===== src/rtl/interp_pkg.sv =====
// interp_pkg: shared encodings, FSM state type and saturating negation for
// the interpolating fs/4 upconverter.
package interp_pkg;

  localparam logic       INTERP_ZOH = 1'b0;
  localparam logic       INTERP_LIN = 1'b1;

  localparam logic [1:0] MIX_BYP = 2'b00;
  localparam logic [1:0] MIX_COS = 2'b01;
  localparam logic [1:0] MIX_SIN = 2'b10;

  typedef enum logic {
    IDLE = 1'b0,
    RUN  = 1'b1
  } state_e;

  // Negate a sign-extended w-bit value; the single overflow case
  // -(-2**(w-1)) clamps to the positive full scale 2**(w-1)-1.
  function automatic logic signed [63:0] sat_neg(input logic signed [63:0] x,
                                                  input int w);
    logic signed [63:0] maxv;
    logic signed [63:0] n;
    maxv = (64'sd1 <<< (w - 1)) - 64'sd1;
    n    = -x;
    return (n > maxv) ? maxv : n;
  endfunction

endpackage


===== src/rtl/interp_upconv_fs4_mixer.sv =====
// fs4_mixer: combinational fs/4 mixer.
//   v_i        interpolated sample
//   lo_ph_i    LO quadrant (0..3)
//   mix_mode_i 00 bypass, 01 cos, 10 sin, 11 bypass
//   mix_o      mixed sample (negation saturates)
module fs4_mixer
  import interp_pkg::*;
#(
  parameter int DATA_W = 20
) (
  input  logic signed [DATA_W-1:0] v_i,
  input  logic        [1:0]        lo_ph_i,
  input  logic        [1:0]        mix_mode_i,
  output logic signed [DATA_W-1:0] mix_o
);

  logic signed [DATA_W-1:0] neg;

  assign neg = DATA_W'(sat_neg(64'(v_i), DATA_W));

  always_comb begin
    mix_o = v_i;
    case (mix_mode_i)
      MIX_COS: begin
        case (lo_ph_i)
          2'd0:    mix_o = v_i;
          2'd2:    mix_o = neg;
          default: mix_o = '0;
        endcase
      end
      MIX_SIN: begin
        case (lo_ph_i)
          2'd1:    mix_o = v_i;
          2'd3:    mix_o = neg;
          default: mix_o = '0;
        endcase
      end
      default: mix_o = v_i;
    endcase
  end

endmodule


===== src/rtl/interp_upconv.sv =====
// interp_upconv: upsample slow-rate signed baseband by 2**RATIO_LOG2 (ZOH or
// linear) and apply a selectable fs/4 upconversion, one output per clock.
//   clock_i        fast clock
//   reset_ni       async active-low reset
//   in_data_i      baseband sample, in_valid_i / in_ready_o handshake
//   interp_mode_i  0 ZOH, 1 linear
//   mix_mode_i     00 bypass, 01 cos, 10 sin, 11 bypass
//   clr_underrun_i sync clear of sticky underrun (a new event wins)
//   out_data_o     registered mixed output, out_valid_o its qualifier
//   underrun_o     sticky: a sample was due but in_valid_i was low
module interp_upconv
  import interp_pkg::*;
#(
  parameter int DATA_W     = 20,
  parameter int RATIO_LOG2 = 5
) (
  input  logic                     clock_i,
  input  logic                     reset_ni,
  input  logic signed [DATA_W-1:0] in_data_i,
  input  logic                     in_valid_i,
  output logic                     in_ready_o,
  input  logic                     interp_mode_i,
  input  logic        [1:0]        mix_mode_i,
  input  logic                     clr_underrun_i,
  output logic signed [DATA_W-1:0] out_data_o,
  output logic                     out_valid_o,
  output logic                     underrun_o
);

  localparam int ACC_W = DATA_W + RATIO_LOG2 + 1;

  state_e                   state_q, state_d;
  logic [RATIO_LOG2-1:0]    phase_q, phase_d;
  logic signed [DATA_W-1:0] prev_q, prev_d, cur_q, cur_d;
  logic signed [ACC_W-1:0]  acc_q, acc_d;
  logic [1:0]               lo_ph_q, lo_ph_d;
  logic                     underrun_q, underrun_d;
  logic signed [DATA_W-1:0] out_data_q;
  logic                     out_valid_q;

  logic                     last_ph;
  logic signed [DATA_W:0]   delta;
  logic signed [ACC_W-1:0]  delta_ext, cur_ext, acc_sh;
  logic signed [DATA_W-1:0] v, mix;

  assign last_ph    = &phase_q;
  assign in_ready_o = (state_q == IDLE) || ((state_q == RUN) && last_ph);

  assign delta     = $signed({cur_q[DATA_W-1], cur_q}) - $signed({prev_q[DATA_W-1], prev_q});
  assign delta_ext = $signed({{RATIO_LOG2{delta[DATA_W]}}, delta});
  assign cur_ext   = $signed({{(RATIO_LOG2 + 1){cur_q[DATA_W-1]}}, cur_q});
  // acc holds prev*R + k*delta, so the shift yields prev + floor(k*delta/R)
  assign acc_sh    = acc_q >>> RATIO_LOG2;
  assign v         = (interp_mode_i == INTERP_LIN) ? DATA_W'(acc_sh) : cur_q;

  fs4_mixer #(.DATA_W(DATA_W)) u_mix (
    .v_i       (v),
    .lo_ph_i   (lo_ph_q),
    .mix_mode_i(mix_mode_i),
    .mix_o     (mix)
  );

  always_comb begin
    state_d    = state_q;
    phase_d    = phase_q;
    prev_d     = prev_q;
    cur_d      = cur_q;
    acc_d      = acc_q;
    lo_ph_d    = lo_ph_q;
    underrun_d = underrun_q;
    if (clr_underrun_i) underrun_d = 1'b0;
    case (state_q)
      IDLE: begin
        if (in_valid_i) begin
          cur_d   = in_data_i;
          prev_d  = '0;
          acc_d   = '0;
          phase_d = '0;
          state_d = RUN;
        end
      end
      RUN: begin
        lo_ph_d = lo_ph_q + 2'd1;
        if (last_ph) begin
          // segment boundary: restart the ramp from the current sample;
          // without a new sample the ramp is flat (cur unchanged)
          prev_d  = cur_q;
          acc_d   = cur_ext <<< RATIO_LOG2;
          phase_d = '0;
          if (in_valid_i) cur_d = in_data_i;
          else            underrun_d = 1'b1;
        end else begin
          phase_d = phase_q + RATIO_LOG2'(1);
          acc_d   = acc_q + delta_ext;
        end
      end
      default: state_d = IDLE;
    endcase
  end

  always_ff @(posedge clock_i or negedge reset_ni) begin
    if (!reset_ni) begin
      state_q     <= IDLE;
      phase_q     <= '0;
      prev_q      <= '0;
      cur_q       <= '0;
      acc_q       <= '0;
      lo_ph_q     <= '0;
      underrun_q  <= 1'b0;
      out_data_q  <= '0;
      out_valid_q <= 1'b0;
    end else begin
      state_q     <= state_d;
      phase_q     <= phase_d;
      prev_q      <= prev_d;
      cur_q       <= cur_d;
      acc_q       <= acc_d;
      lo_ph_q     <= lo_ph_d;
      underrun_q  <= underrun_d;
      out_data_q  <= mix;
      out_valid_q <= (state_q == RUN);
    end
  end

  assign out_data_o  = out_data_q;
  assign out_valid_o = out_valid_q;
  assign underrun_o  = underrun_q;

endmodule

===== config.mk =====
export PLATFORM = ihp-sg13g2
export DESIGN_NAME = interp_upconv
export DESIGN_NICKNAME = d
export VERILOG_FILES = /design/src/rtl/interp_pkg.sv /design/src/rtl/interp_upconv_fs4_mixer.sv /design/src/rtl/interp_upconv.sv
export SDC_FILE = /design/constraint.sdc
export NUM_CORES = 1
export LEC_CHECK = 0
export BUFFER_PORTS_ARGS = -buffer_cell sg13g2_buf_2
export CAP_MARGIN = 20
export CORE_AREA = 18 18 198 201
export CTS_CLUSTER_SIZE = 6
export DETAILED_ROUTE_END_ITERATION = 7
export DIE_AREA = 0 0 216 219
export GPL_TIMING_DRIVEN = 1
export PLACE_DENSITY_LB_ADDON = 0.2
export SYNTH_ARGS = -nofsm -noshare
export SYNTH_HDL_FRONTEND = slang
export SYNTH_SLANG_ARGS = --single-unit

===== constraint.sdc =====
create_clock -name clock_i -period 2.2 [get_ports clock_i]
set_input_delay 0.44 -clock clock_i [delete_from_list [all_inputs] [get_ports clock_i]]
set_output_delay 0.44 -clock clock_i [all_outputs]
set_load 0.005 [all_outputs]

==> results.md, run 1 <==
* Top cell type's share of synthesized area at 32.37%
* Metal3 wire length at 14.34 mm
* Maximum buffer depth of the clock tree at 2
* Total gr overflow at 0
* Count leader, synth: o21ai_1
* Total half-perimeter wirelength after legalization and detailed placement at 24.96 mm
* Number of vias in the routed layout at 7870
* First drt pass iteration count at 6
* Wire length the detailed router placed on Metal2 at 15.29 mm
* Top post-synthesis cells by count: o21ai_1 (115), dfrbpq_1 (95), nand2_1 (85), nor2_1 (75)
* Max-fanout violation count at 1
* Total standard cell area after synthesis at 14380 µm²
* Final period util at 98.58%
* Vias in the first global route at 7685
* Die boundary width at 216 µm
* Setup slack, reg-to-reg at 30 ps
* DRC violations left at 0
* Clock root buffer: buf_8
* Number of buffers inserted by hold repair at cts at 0
* Share of the core filled with cells at 49.79%
* Run status: finished with violations
* Routed Wire Length at 31.08 mm
* Final critical path time including I/O delays and setup at 2169 ps
* Routed WL per cell at 25.33 µm
* Final hold violation count at 0
* Clk sinks at 95
* Crit Path Class: register to register
* Register area share after synthesis at 32.37%
* Net count of the mapped netlist at 1077
* Num ports at 50
* Htree depth at 4
* CTS tree: built
* Largest net degree at the start of global routing at 17
* Cells after synthesis at 1050
* Leading area contributor after synthesis: dfrbpq_1
* Capturing element type of the critical path: register
* DIE HEIGHT at 219 µm
* Worst-case clock skew at 5.062 ps
* Synth-to-Final Area Change at 12.81%
* Worst Path Max Fanout at 4
* Reg-to-reg endpoint: acc_q[24]
* Worst rel slew slack at 86.58%
* Transition at the pin with the smallest max-transition slack at 336.5 ps
* Buffers on Ports at 49
* Synth Warn # at 1
* Most instantiated flip-flop cell in the synthesis netlist: dfrbpq_1
* Remaining antenna violation count at 0
* Distinct cells, synth at 40
* Post-Route Setup TNS at 0 ps
* Beginning of the worst hold path: clr_underrun_i
* Initial drt markers at 336
* Final-layout worst hold slack at 278.6 ps
* Final setup fails at 0
* Number of tap cells inserted at 0
* Starting Density at 44.14%
* Max Slew Vio Count at 0
* Wire length of the first global-routing pass at 49.15 mm
* Fillcell total at 1947
* Number of antenna cells inserted at 0
* Clock latency on the worst-skew pair at 300 ps
* Violated checks: max-fanout violations
* Total CTS buffers at 17
* Worst reg-to-reg path cell count at 16
* Max cap viols at 0
* Net count, final at 1255
* Final RePlAce weighted congestion at 0.4822
* RSZ-0062 raised after global routing: true
* Data required time of the worst path at 2370 ps
* Endpoint with the worst hold slack: underrun_o
* Share of cells above drive strength 1 at 11.08%
* All-Layer GR Usage at 8.793%
* Kind of start point of the critical path: register
* Number of placement rows at 48
* FF-to-FF Start: cur_q[5]
* Largest cells by area after synthesis: dfrbpq_1 (32%), o21ai_1 (7.3%), xnor2_1 (6.1%), mux2_1 (5.0%), a22oi_1 (4.4%)
* Mapped Avg Cell Area at 13.69 µm²
* Clock-pin slew on the worst setup and hold paths at 30 ps
* Vias per std cell at 6.414
* Maximum clock rate at 461.1 MHz
* Cell depth of the worst min-delay path at 2
* Length of routed Metal4 wiring at 1.331 mm
* Hold crit path type: input port to register
* Arrival time of the worst setup path at 2340 ps
* Initial antenna violation count at 0
* Flops & latches, synth at 95
* Total die area at 47300 µm²
* Standard cell core area at 32570 µm²
[state kept, by name (all words and copies together) (netlist names)]
| register | flops |
|---|---|
| cur_q | 20 |
| phase_q | 5 |
| lo_ph_q | 2 |
| underrun_o | 1 |
| out_data_o | 20 |
| out_valid_o | 1 |
| acc_q | 25 |
| state_q | 1 |
| prev_q | 20 |
[kinds of logic after synthesis]
kind of cell / count (synthesis) / share of synthesized area (%)
simple gates: 374 / 23.14
compound gates: 298 / 21.34
xor+xnor: 76 / 7.674
buf+inv: 165 / 10.15
mux: 42 / 5.326
flops: 95 / 32.37
[metrics by stage]
stage | worst slack, ps | cell area (µm²) | cells
after floorplan | 1.620 | 14390 | 1050
after global placement | -3.804 | 15160 | 1187
after detailed placement | -63.34 | 15160 | 1187
after CTS | 4.347 | 15930 | 1206
after global routing | -136.1 | 16220 | 1227
final | 31.21 | 16220 | 1227
[metal layers]
metal   GRT usage, %  vias to the layer above  part of all wire, %
Metal1             -                     4068                    -
Metal2         21.20                     3593                   49
Metal3         14.60                      198                   46
Metal4        0.1502                       11                  4.3
Metal5             0                        -                 0.39
[how the worst max path moves through the flow]
stage / startpoint / to / slack (ps) / depth (start not counted)
global placement: interp_mode_i / out_data_o[12] / -4 / 15
global route: cur_q[17] / acc_q[24] / -140 / 13
detailed placement: interp_mode_i / out_data_o[12] / -60 / 15
floorplan: interp_mode_i / out_data_o[12] / 2 / 14
CTS: cur_q[7] / acc_q[22] / 4 / 13
finish: cur_q[5] / acc_q[24] / 30 / 16
[critical path, stage by stage (launching register included)]
cell and delay (ps):
dfrbpq_1 180, buf_1 80, nand2b_1 110, a221oi_1 190
nand3b_1 140, buf_1 90, nand3b_1 80, o21ai_1 160
o21ai_1 100, buf_4 100, o21ai_1 130, o21ai_1 90
buf_2 110, nor4_2 140, nor4_2 80, a221oi_1 170
nand3b_1 100
[timing repair]
item,CTS,global route
setup endpoints to repair,1,12
pin swaps,4,46
setup buffers,1,21
resized for setup,1,31
[placed cells by master (no fill, tap or decap), drive strengths merged, types with 16 or more instances in the layout]
cell type / netlist / routed
nand2b: 41 / 41
nand3: 32 / 32
a21o: 27 / 27
o21ai: 115 / 115
nand2: 86 / 86
xnor2: 60 / 60
dfrbpq: 95 / 95
xor2: 16 / 16
nor2b: 31 / 31
a221oi: 25 / 25
buf: 96 / 272
a21oi: 73 / 73
a22oi: 58 / 58
nor2: 77 / 77
nor3: 23 / 23
inv: 69 / 70
mux2: 42 / 42
[final cells by class]
type	count	area, µm²	area share [%]
Multi-Input combinational cell	790	8377	51.65
Clock inverter	1	5.443	0.03356
Timing Repair Buffer	255	2045	12.61
Sequential cell	95	4665	28.76
Inverter	69	377.4	2.327
Clock buffer	17	749.3	4.620
Power of run 1 is not shown: default switching activity piles up to over one toggle a cycle in this logic, so the estimate is an artifact.
==> run 2, diff against run 1 <==
- REMOVE_ABC_BUFFERS: unset -> 1
==> results.md, run 2 (same netlist as run 1, synthesis figures left out) <==
* Worst-case clock skew at 6.103 ps (+1.041 ps)
* Capturing element type of the critical path: register
* Reg with most FFs: acc_q
* Maximum buffer depth of the clock tree at 2 (unchanged)
* Ordered list of cells on the worst path: xnor2_1, xnor2_1, mux2_1, a221oi_1, or4_1, buf_1, nand3_1, a221oi_1, buf_2, o21ai_1, buf_1, nand3_1, nand3b_1, or4_1, nand3_1
* Remaining antenna violation count at 0 (unchanged)
* Total die area at 47300 µm² (unchanged)
* Total gr overflow at 0 (unchanged)
* Worst rel slew slack at 82.39% (-4.2 points)
* Net count, final at 1327 (+5.7%)
* Num ports at 50 (unchanged)
* Arrival time of the worst setup path at 2350 ps (about the same)
* Cell type of the slowest stage on the worst timing path: dfrbpq_2
* Starting Density at 44.14% (unchanged)
* Worst Path Max Fanout at 4 (unchanged)
* Total half-perimeter wirelength after legalization and detailed placement at 25.48 mm (+2.1%)
* RSZ-0062 raised after global routing: true
* Clock root buffer: buf_8
* Initial antenna violation count at 0 (unchanged)
* Most common cell after layout, fill and taps aside: buf_1
* Transition at the pin with the smallest max-transition slack at 441.6 ps (+105.1 ps)
* Total CTS buffers at 17 (unchanged)
* Hold crit path type: input port to register
* Synth-to-Final Area Change at 16.52%
* First drt pass iteration count at 4 (-2)
* Max stage delay on crit path at 200 ps (about the same)
* Post-Place Cells at 1256 (+5.8%)
* Final hold violation count at 0 (unchanged)
* Number of tap cells inserted at 0 (unchanged)
* Seq. cell area at 4663 µm² (about the same)
* Final setup fails at 0 (unchanged)
* Routed Wire Length at 32.04 mm (+3.1%)
* Number of vias in the routed layout at 8075 (+2.6%)
* Run status: finished with violations
* Data required time of the worst path at 2380 ps (about the same)
* Max cap viols at 0 (unchanged)
* Final period util at 98.77% (+0.19 points)
* Final RePlAce weighted congestion at 0.4949 (+2.6%)
* Most frequent cell on the critical path: nand3_1
* Largest net degree at the start of global routing at 17 (unchanged)
* All-Layer GR Usage at 8.993% (+0.20 points)
* DIE HEIGHT at 219 µm (unchanged)
* Setup Slack @ Placement at -63.47 ps (-0.1297 ps)
* Clock latency on the worst-skew pair at 300 ps (about the same)
* Final critical path time including I/O delays and setup at 2173 ps (+4.092 ps)
* Number of antenna cells inserted at 0 (unchanged)
* Clk sinks at 95 (unchanged)
* Share of the core filled with cells at 51.43% (+1.6 points)
* Htree depth at 4 (unchanged)
* Number of buffers inserted by hold repair at cts at 0 (unchanged)
* Vias per std cell at 6.216 (-3.1%)
* Top library cells by usage in the layout, fill and taps aside: buf_1 (244), o21ai_1 (115), dfrbpq_1 (90)
* Multi-input combinational cell area at 8386 µm² (+0.11%)
* Initial drt markers at 403 (+20%)
* DRC violations left at 0 (unchanged)
* Post-Route Setup TNS at 0 ps (unchanged)
* Number of placement rows at 48 (unchanged)
* Share of cells above drive strength 1 at 10.93% (-0.15 points)
* Setup slack of the critical path after layout at 27.11 ps (-4.092 ps)
* Clock-pin slew on the worst setup and hold paths at 30 ps (about the same)
* CTS tree: built
* Wire length of the first global-routing pass at 50.42 mm (+2.6%)
* Fillcell total at 1973 (+1.3%)
* Die boundary width at 216 µm (unchanged)
* Kind of start point of the critical path: register
* Maximum clock rate at 460.2 MHz (-0.19%)
* Routed WL per cell at 24.66 µm (-2.6%)
* Vias in the first global route at 8118 (+5.6%)
* Max-fanout violation count at 1 (unchanged)
* Filler-free cell count of the finished design at 1299 (+5.9%)
* Max Slew Vio Count at 0 (unchanged)
* Buffers on Ports at 49 (unchanged)
* Violated checks: max-fanout violations
* Flip-flop count of the largest register after layout at 25 (unchanged)
* Crit Path Class: register to register
* Standard cell core area at 32570 µm² (unchanged)
[run 2: worst paths after layout]
kind | slack (ps) | to | cells after the start | from
worst max register to register | 30 | acc_q[9] | 15 | cur_q[5]
worst min-delay path | 280 | underrun_o | 2 | clr_underrun_i
min in group asynchronous | 380 | prev_q[5] | 1 | reset_ni
max in group asynchronous | 1230 | cur_q[19] | 3 | reset_ni
worst max-delay path | 30 | acc_q[9] | 15 | cur_q[5]
worst min register to register | 290 | underrun_o | 2 | underrun_o
[run 2: what timing repair did]
action | CTS | global route
pin swaps | 5 | 44
resized for setup | 1 | 38
hold endpoints to repair | 0 | 0
endpoints found under the setup margin | 8 | 27
setup buffers | 1 | 24
[run 2: stage by stage]
step,hold slack (ps),instance area [µm²]
6_report,276.4,16750
4_1_cts,254.4,16400
2_1_floorplan,272.2,13300
3_3_place_gp,285.7,15630
5_1_grt,245.4,16750
3_5_place_dp,286.9,15630
[run 2: area by class of cell]
| type | count | area share [%] |
|---|---|---|
| Inverter | 69 | 2.253 |
| Timing Repair Buffer | 327 | 15.35 |
| Sequential cell | 95 | 27.83 |
| Multi-Input combinational cell | 790 | 50.06 |
| Clock inverter | 1 | 0.03249 |
| Clock buffer | 17 | 4.473 |
[run 2: metal layers]
| layer | track usage (%) | wire, µm | part of all wire [%] |
|---|---|---|---|
| Metal2 | 20.52 | 15580 | 49 |
| Metal3 | 15.85 | 15510 | 48 |
| Metal4 | 0.1032 | 946 | 3.0 |
| Metal5 | 0 | 0 | 0 |
[run 2: worst max-delay path, delay by kind of cell, from the launching register on]
| kind | cells | cell delay [ps] |
|---|---|---|
| muxes | 1 | 200 |
| xor gates and xnor gates | 2 | 240 |
| buffers and inverters | 3 | 300 |
| DFF | 1 | 200 |
| AOI/OAI and AO/OA | 3 | 450 |
| and+or+nand+nor | 6 | 650 |
Power of run 2 is left out for the same reason.
==> run 3, diff against run 2 <==
--- a/config.mk
+++ b/config.mk
@@ -9,6 +9,6 @@
 export CAP_MARGIN = 20
-export CORE_AREA = 18 18 198 201
+export CORE_AREA = 17 17 197 200
 export CTS_CLUSTER_SIZE = 6
 export DETAILED_ROUTE_END_ITERATION = 7
-export DIE_AREA = 0 0 216 219
+export DIE_AREA = 0 0 214 217
 export GPL_TIMING_DRIVEN = 1
@@ -16,2 +16,3 @@
 export REMOVE_ABC_BUFFERS = 1
+export SLEW_MARGIN = 10
 export SYNTH_ARGS = -nofsm -noshare
==> constraint.sdc (replaced) <==
create_clock -name clock_i -period 2.2 [get_ports clock_i]
set_input_delay 0.22 -clock clock_i [delete_from_list [all_inputs] [get_ports clock_i]]
set_output_delay 0.22 -clock clock_i [all_outputs]
set_load 0.005 [all_outputs]
==> results.md, run 3 (same netlist as run 1, synthesis figures left out) <==
* Net count, final at 1245 (-6.2%)
* Wire length of the first global-routing pass at 47.92 mm (-5.0%)
* Capturing element type of the critical path: register
* Initial drt markers at 458 (+14%)
* Run status: finished with violations
* Clk sinks at 95 (unchanged)
* Final setup fails at 0 (unchanged)
* DIE HEIGHT at 217 µm (-0.91%)
* Beginning of the worst hold path: clr_underrun_i
* Total gr overflow at 0 (unchanged)
* Total half-perimeter wirelength after legalization and detailed placement at 24.35 mm (-4.4%)
* Standard cell core area at 31890 µm² (-2.1%)
* Number of buffers inserted by hold repair at cts at 0 (unchanged)
* Max stage delay on crit path at 210 ps (about the same)
* Maximum buffer depth of the clock tree at 2 (unchanged)
* Ordered list of cells on the worst path: xnor2_1, xnor2_1, buf_2, buf_1, and2_1, a221oi_1, a22oi_1, buf_2, nand3_1, a221oi_1, buf_2, o21ai_1, nand3_1, nand3b_1, or4_1, nand3_1
* Violated checks: max-fanout violations
* Maximum clock rate at 463.3 MHz (+0.68%)
* Number of placement rows at 47 (-2.1%)
* RSZ-0062 raised after global routing: true
* Startpoint of the worst setup timing path: cur_q[5]
* Clock latency on the worst-skew pair at 300 ps (about the same)
* Arrival time of the worst setup path at 2340 ps (about the same)
* Hold crit path type: input port to register
* All-Layer GR Usage at 8.791% (-0.20 points)
* Worst rel slew slack at 85.99% (+3.6 points)
* Fillcell total at 1925 (-2.4%)
* Vias in the first global route at 7617 (-6.2%)
* DRC violations left at 0 (unchanged)
* Cell type of the slowest stage on the worst timing path: or4_1
* Seq. cell area at 4674 µm² (+0.23%)
* Htree depth at 4 (unchanged)
* Final RePlAce weighted congestion at 0.4754 (-3.9%)
* Max-fanout violation count at 1 (unchanged)
* Num ports at 50 (unchanged)
* Worst-case clock skew at 3.644 ps (-2.459 ps)
* Transition at the pin with the smallest max-transition slack at 351.4 ps (-90.19 ps)
* Final hold violation count at 0 (unchanged)
* Reg with most FFs: acc_q
* Buffers on Ports at 49 (unchanged)
* Final period util at 98.10% (-0.66 points)
* Data required time of the worst path at 2380 ps (about the same)
* Largest net degree at the start of global routing at 17 (unchanged)
* Multi-input combinational cell area at 8404 µm² (+0.22%)
* Final critical path time including I/O delays and setup at 2158 ps (-14.60 ps)
* CTS tree: built
* Die boundary width at 214 µm (-0.93%)
* Routed Wire Length at 31.42 mm (-1.9%)
* Number of tap cells inserted at 0 (unchanged)
* Synth-to-Final Area Change at 12.33%
* Max cap viols at 0 (unchanged)
* Top library cells by usage in the layout, fill and taps aside: buf_1 (165), o21ai_1 (115), nand2_1 (85)
* Total die area at 46440 µm² (-1.8%)
* Remaining antenna violation count at 0 (unchanged)
* Number of antenna cells inserted at 0 (unchanged)
* Flip-flop count of the largest register after layout at 25 (unchanged)
* Routed WL per cell at 25.82 µm (+4.7%)
* First drt pass iteration count at 5 (+1)
* Most common cell after layout, fill and taps aside: buf_1
* Total CTS buffers at 17 (unchanged)
* FF-to-FF Start: cur_q[5]
* Worst Path Max Fanout at 5 (+1)
* Starting Density at 45.08% (+0.94 points)
* Number of vias in the routed layout at 7796 (-3.5%)
* Initial antenna violation count at 0 (unchanged)
* Vias per std cell at 6.406 (+3.0%)
* Clock-pin slew on the worst setup and hold paths at 30 ps (about the same)
* Share of cells above drive strength 1 at 12.33% (+1.4 points)
* Post-Route Setup TNS at 0 ps (unchanged)
* Max Slew Vio Count at 0 (unchanged)
* Kind of start point of the critical path: register
* Crit Path Class: register to register
* Clock root buffer: buf_8
[run 3: cell count changes in the layout (fill, tap and decap cells not counted), sizes merged]
| cell | delta |
|---|---|
| buf | -82 |
[run 3: worst paths after layout]
| check | endpoint | slack (ps) | cells after the start |
|---|---|---|---|
| max in group asynchronous | prev_q[8] | 1380 | 4 |
| max reg2reg | acc_q[9] | 40 | 16 |
| max | acc_q[9] | 40 | 16 |
| min | underrun_o | 60 | 2 |
| min reg2reg | underrun_o | 290 | 2 |
| min in group asynchronous | acc_q[2] | 290 | 2 |
[run 3: cell type report]
class / instances / area share (%)
timing repair buffer: 245 / 12.01
inverter: 69 / 2.337
multi-input combinational: 790 / 52.04
clock buffer: 17 / 4.640
sequential: 95 / 28.94
clock inverter: 1 / 0.03370
[run 3: stage by stage]
step,setup WS (ps),hold slack [ps],utilization [%],cell area [µm²],cells
after global routing,-75.97,39.57,50.64,16150,1217
after global placement,17.97,282.6,46.75,14910,1159
final,41.71,59.74,50.64,16150,1217
after CTS,1.962,40.53,49.19,15690,1179
after detailed placement,-31.84,292.8,46.75,14910,1159
after floorplan,-14.97,272.2,-,13300,954
[run 3: metal layers]
layer | wire length (µm) | share of wire, % | global-route usage [%]
Metal2 | 15550 | 49 | 19.79
Metal3 | 14980 | 48 | 15.68
Metal4 | 890 | 2.8 | 0
Metal5 | 0 | 0 | 0
[run 3: critical path: cells and delay by family (launching register included)]
family | cells | cell delay [ps]
simple gates | 6 | 640
flops | 1 | 200
xor+xnor | 2 | 230
buf+inv | 4 | 490
compound gates | 4 | 460
[run 3: timing repair]
action | 4_1_cts | 5_1_grt
setup buffers | 2 | 38
pin swaps | 2 | 56
endpoints found under the setup margin | 2 | 24
resized for setup | 1 | 43
Power of run 3 is left out for the same reason.
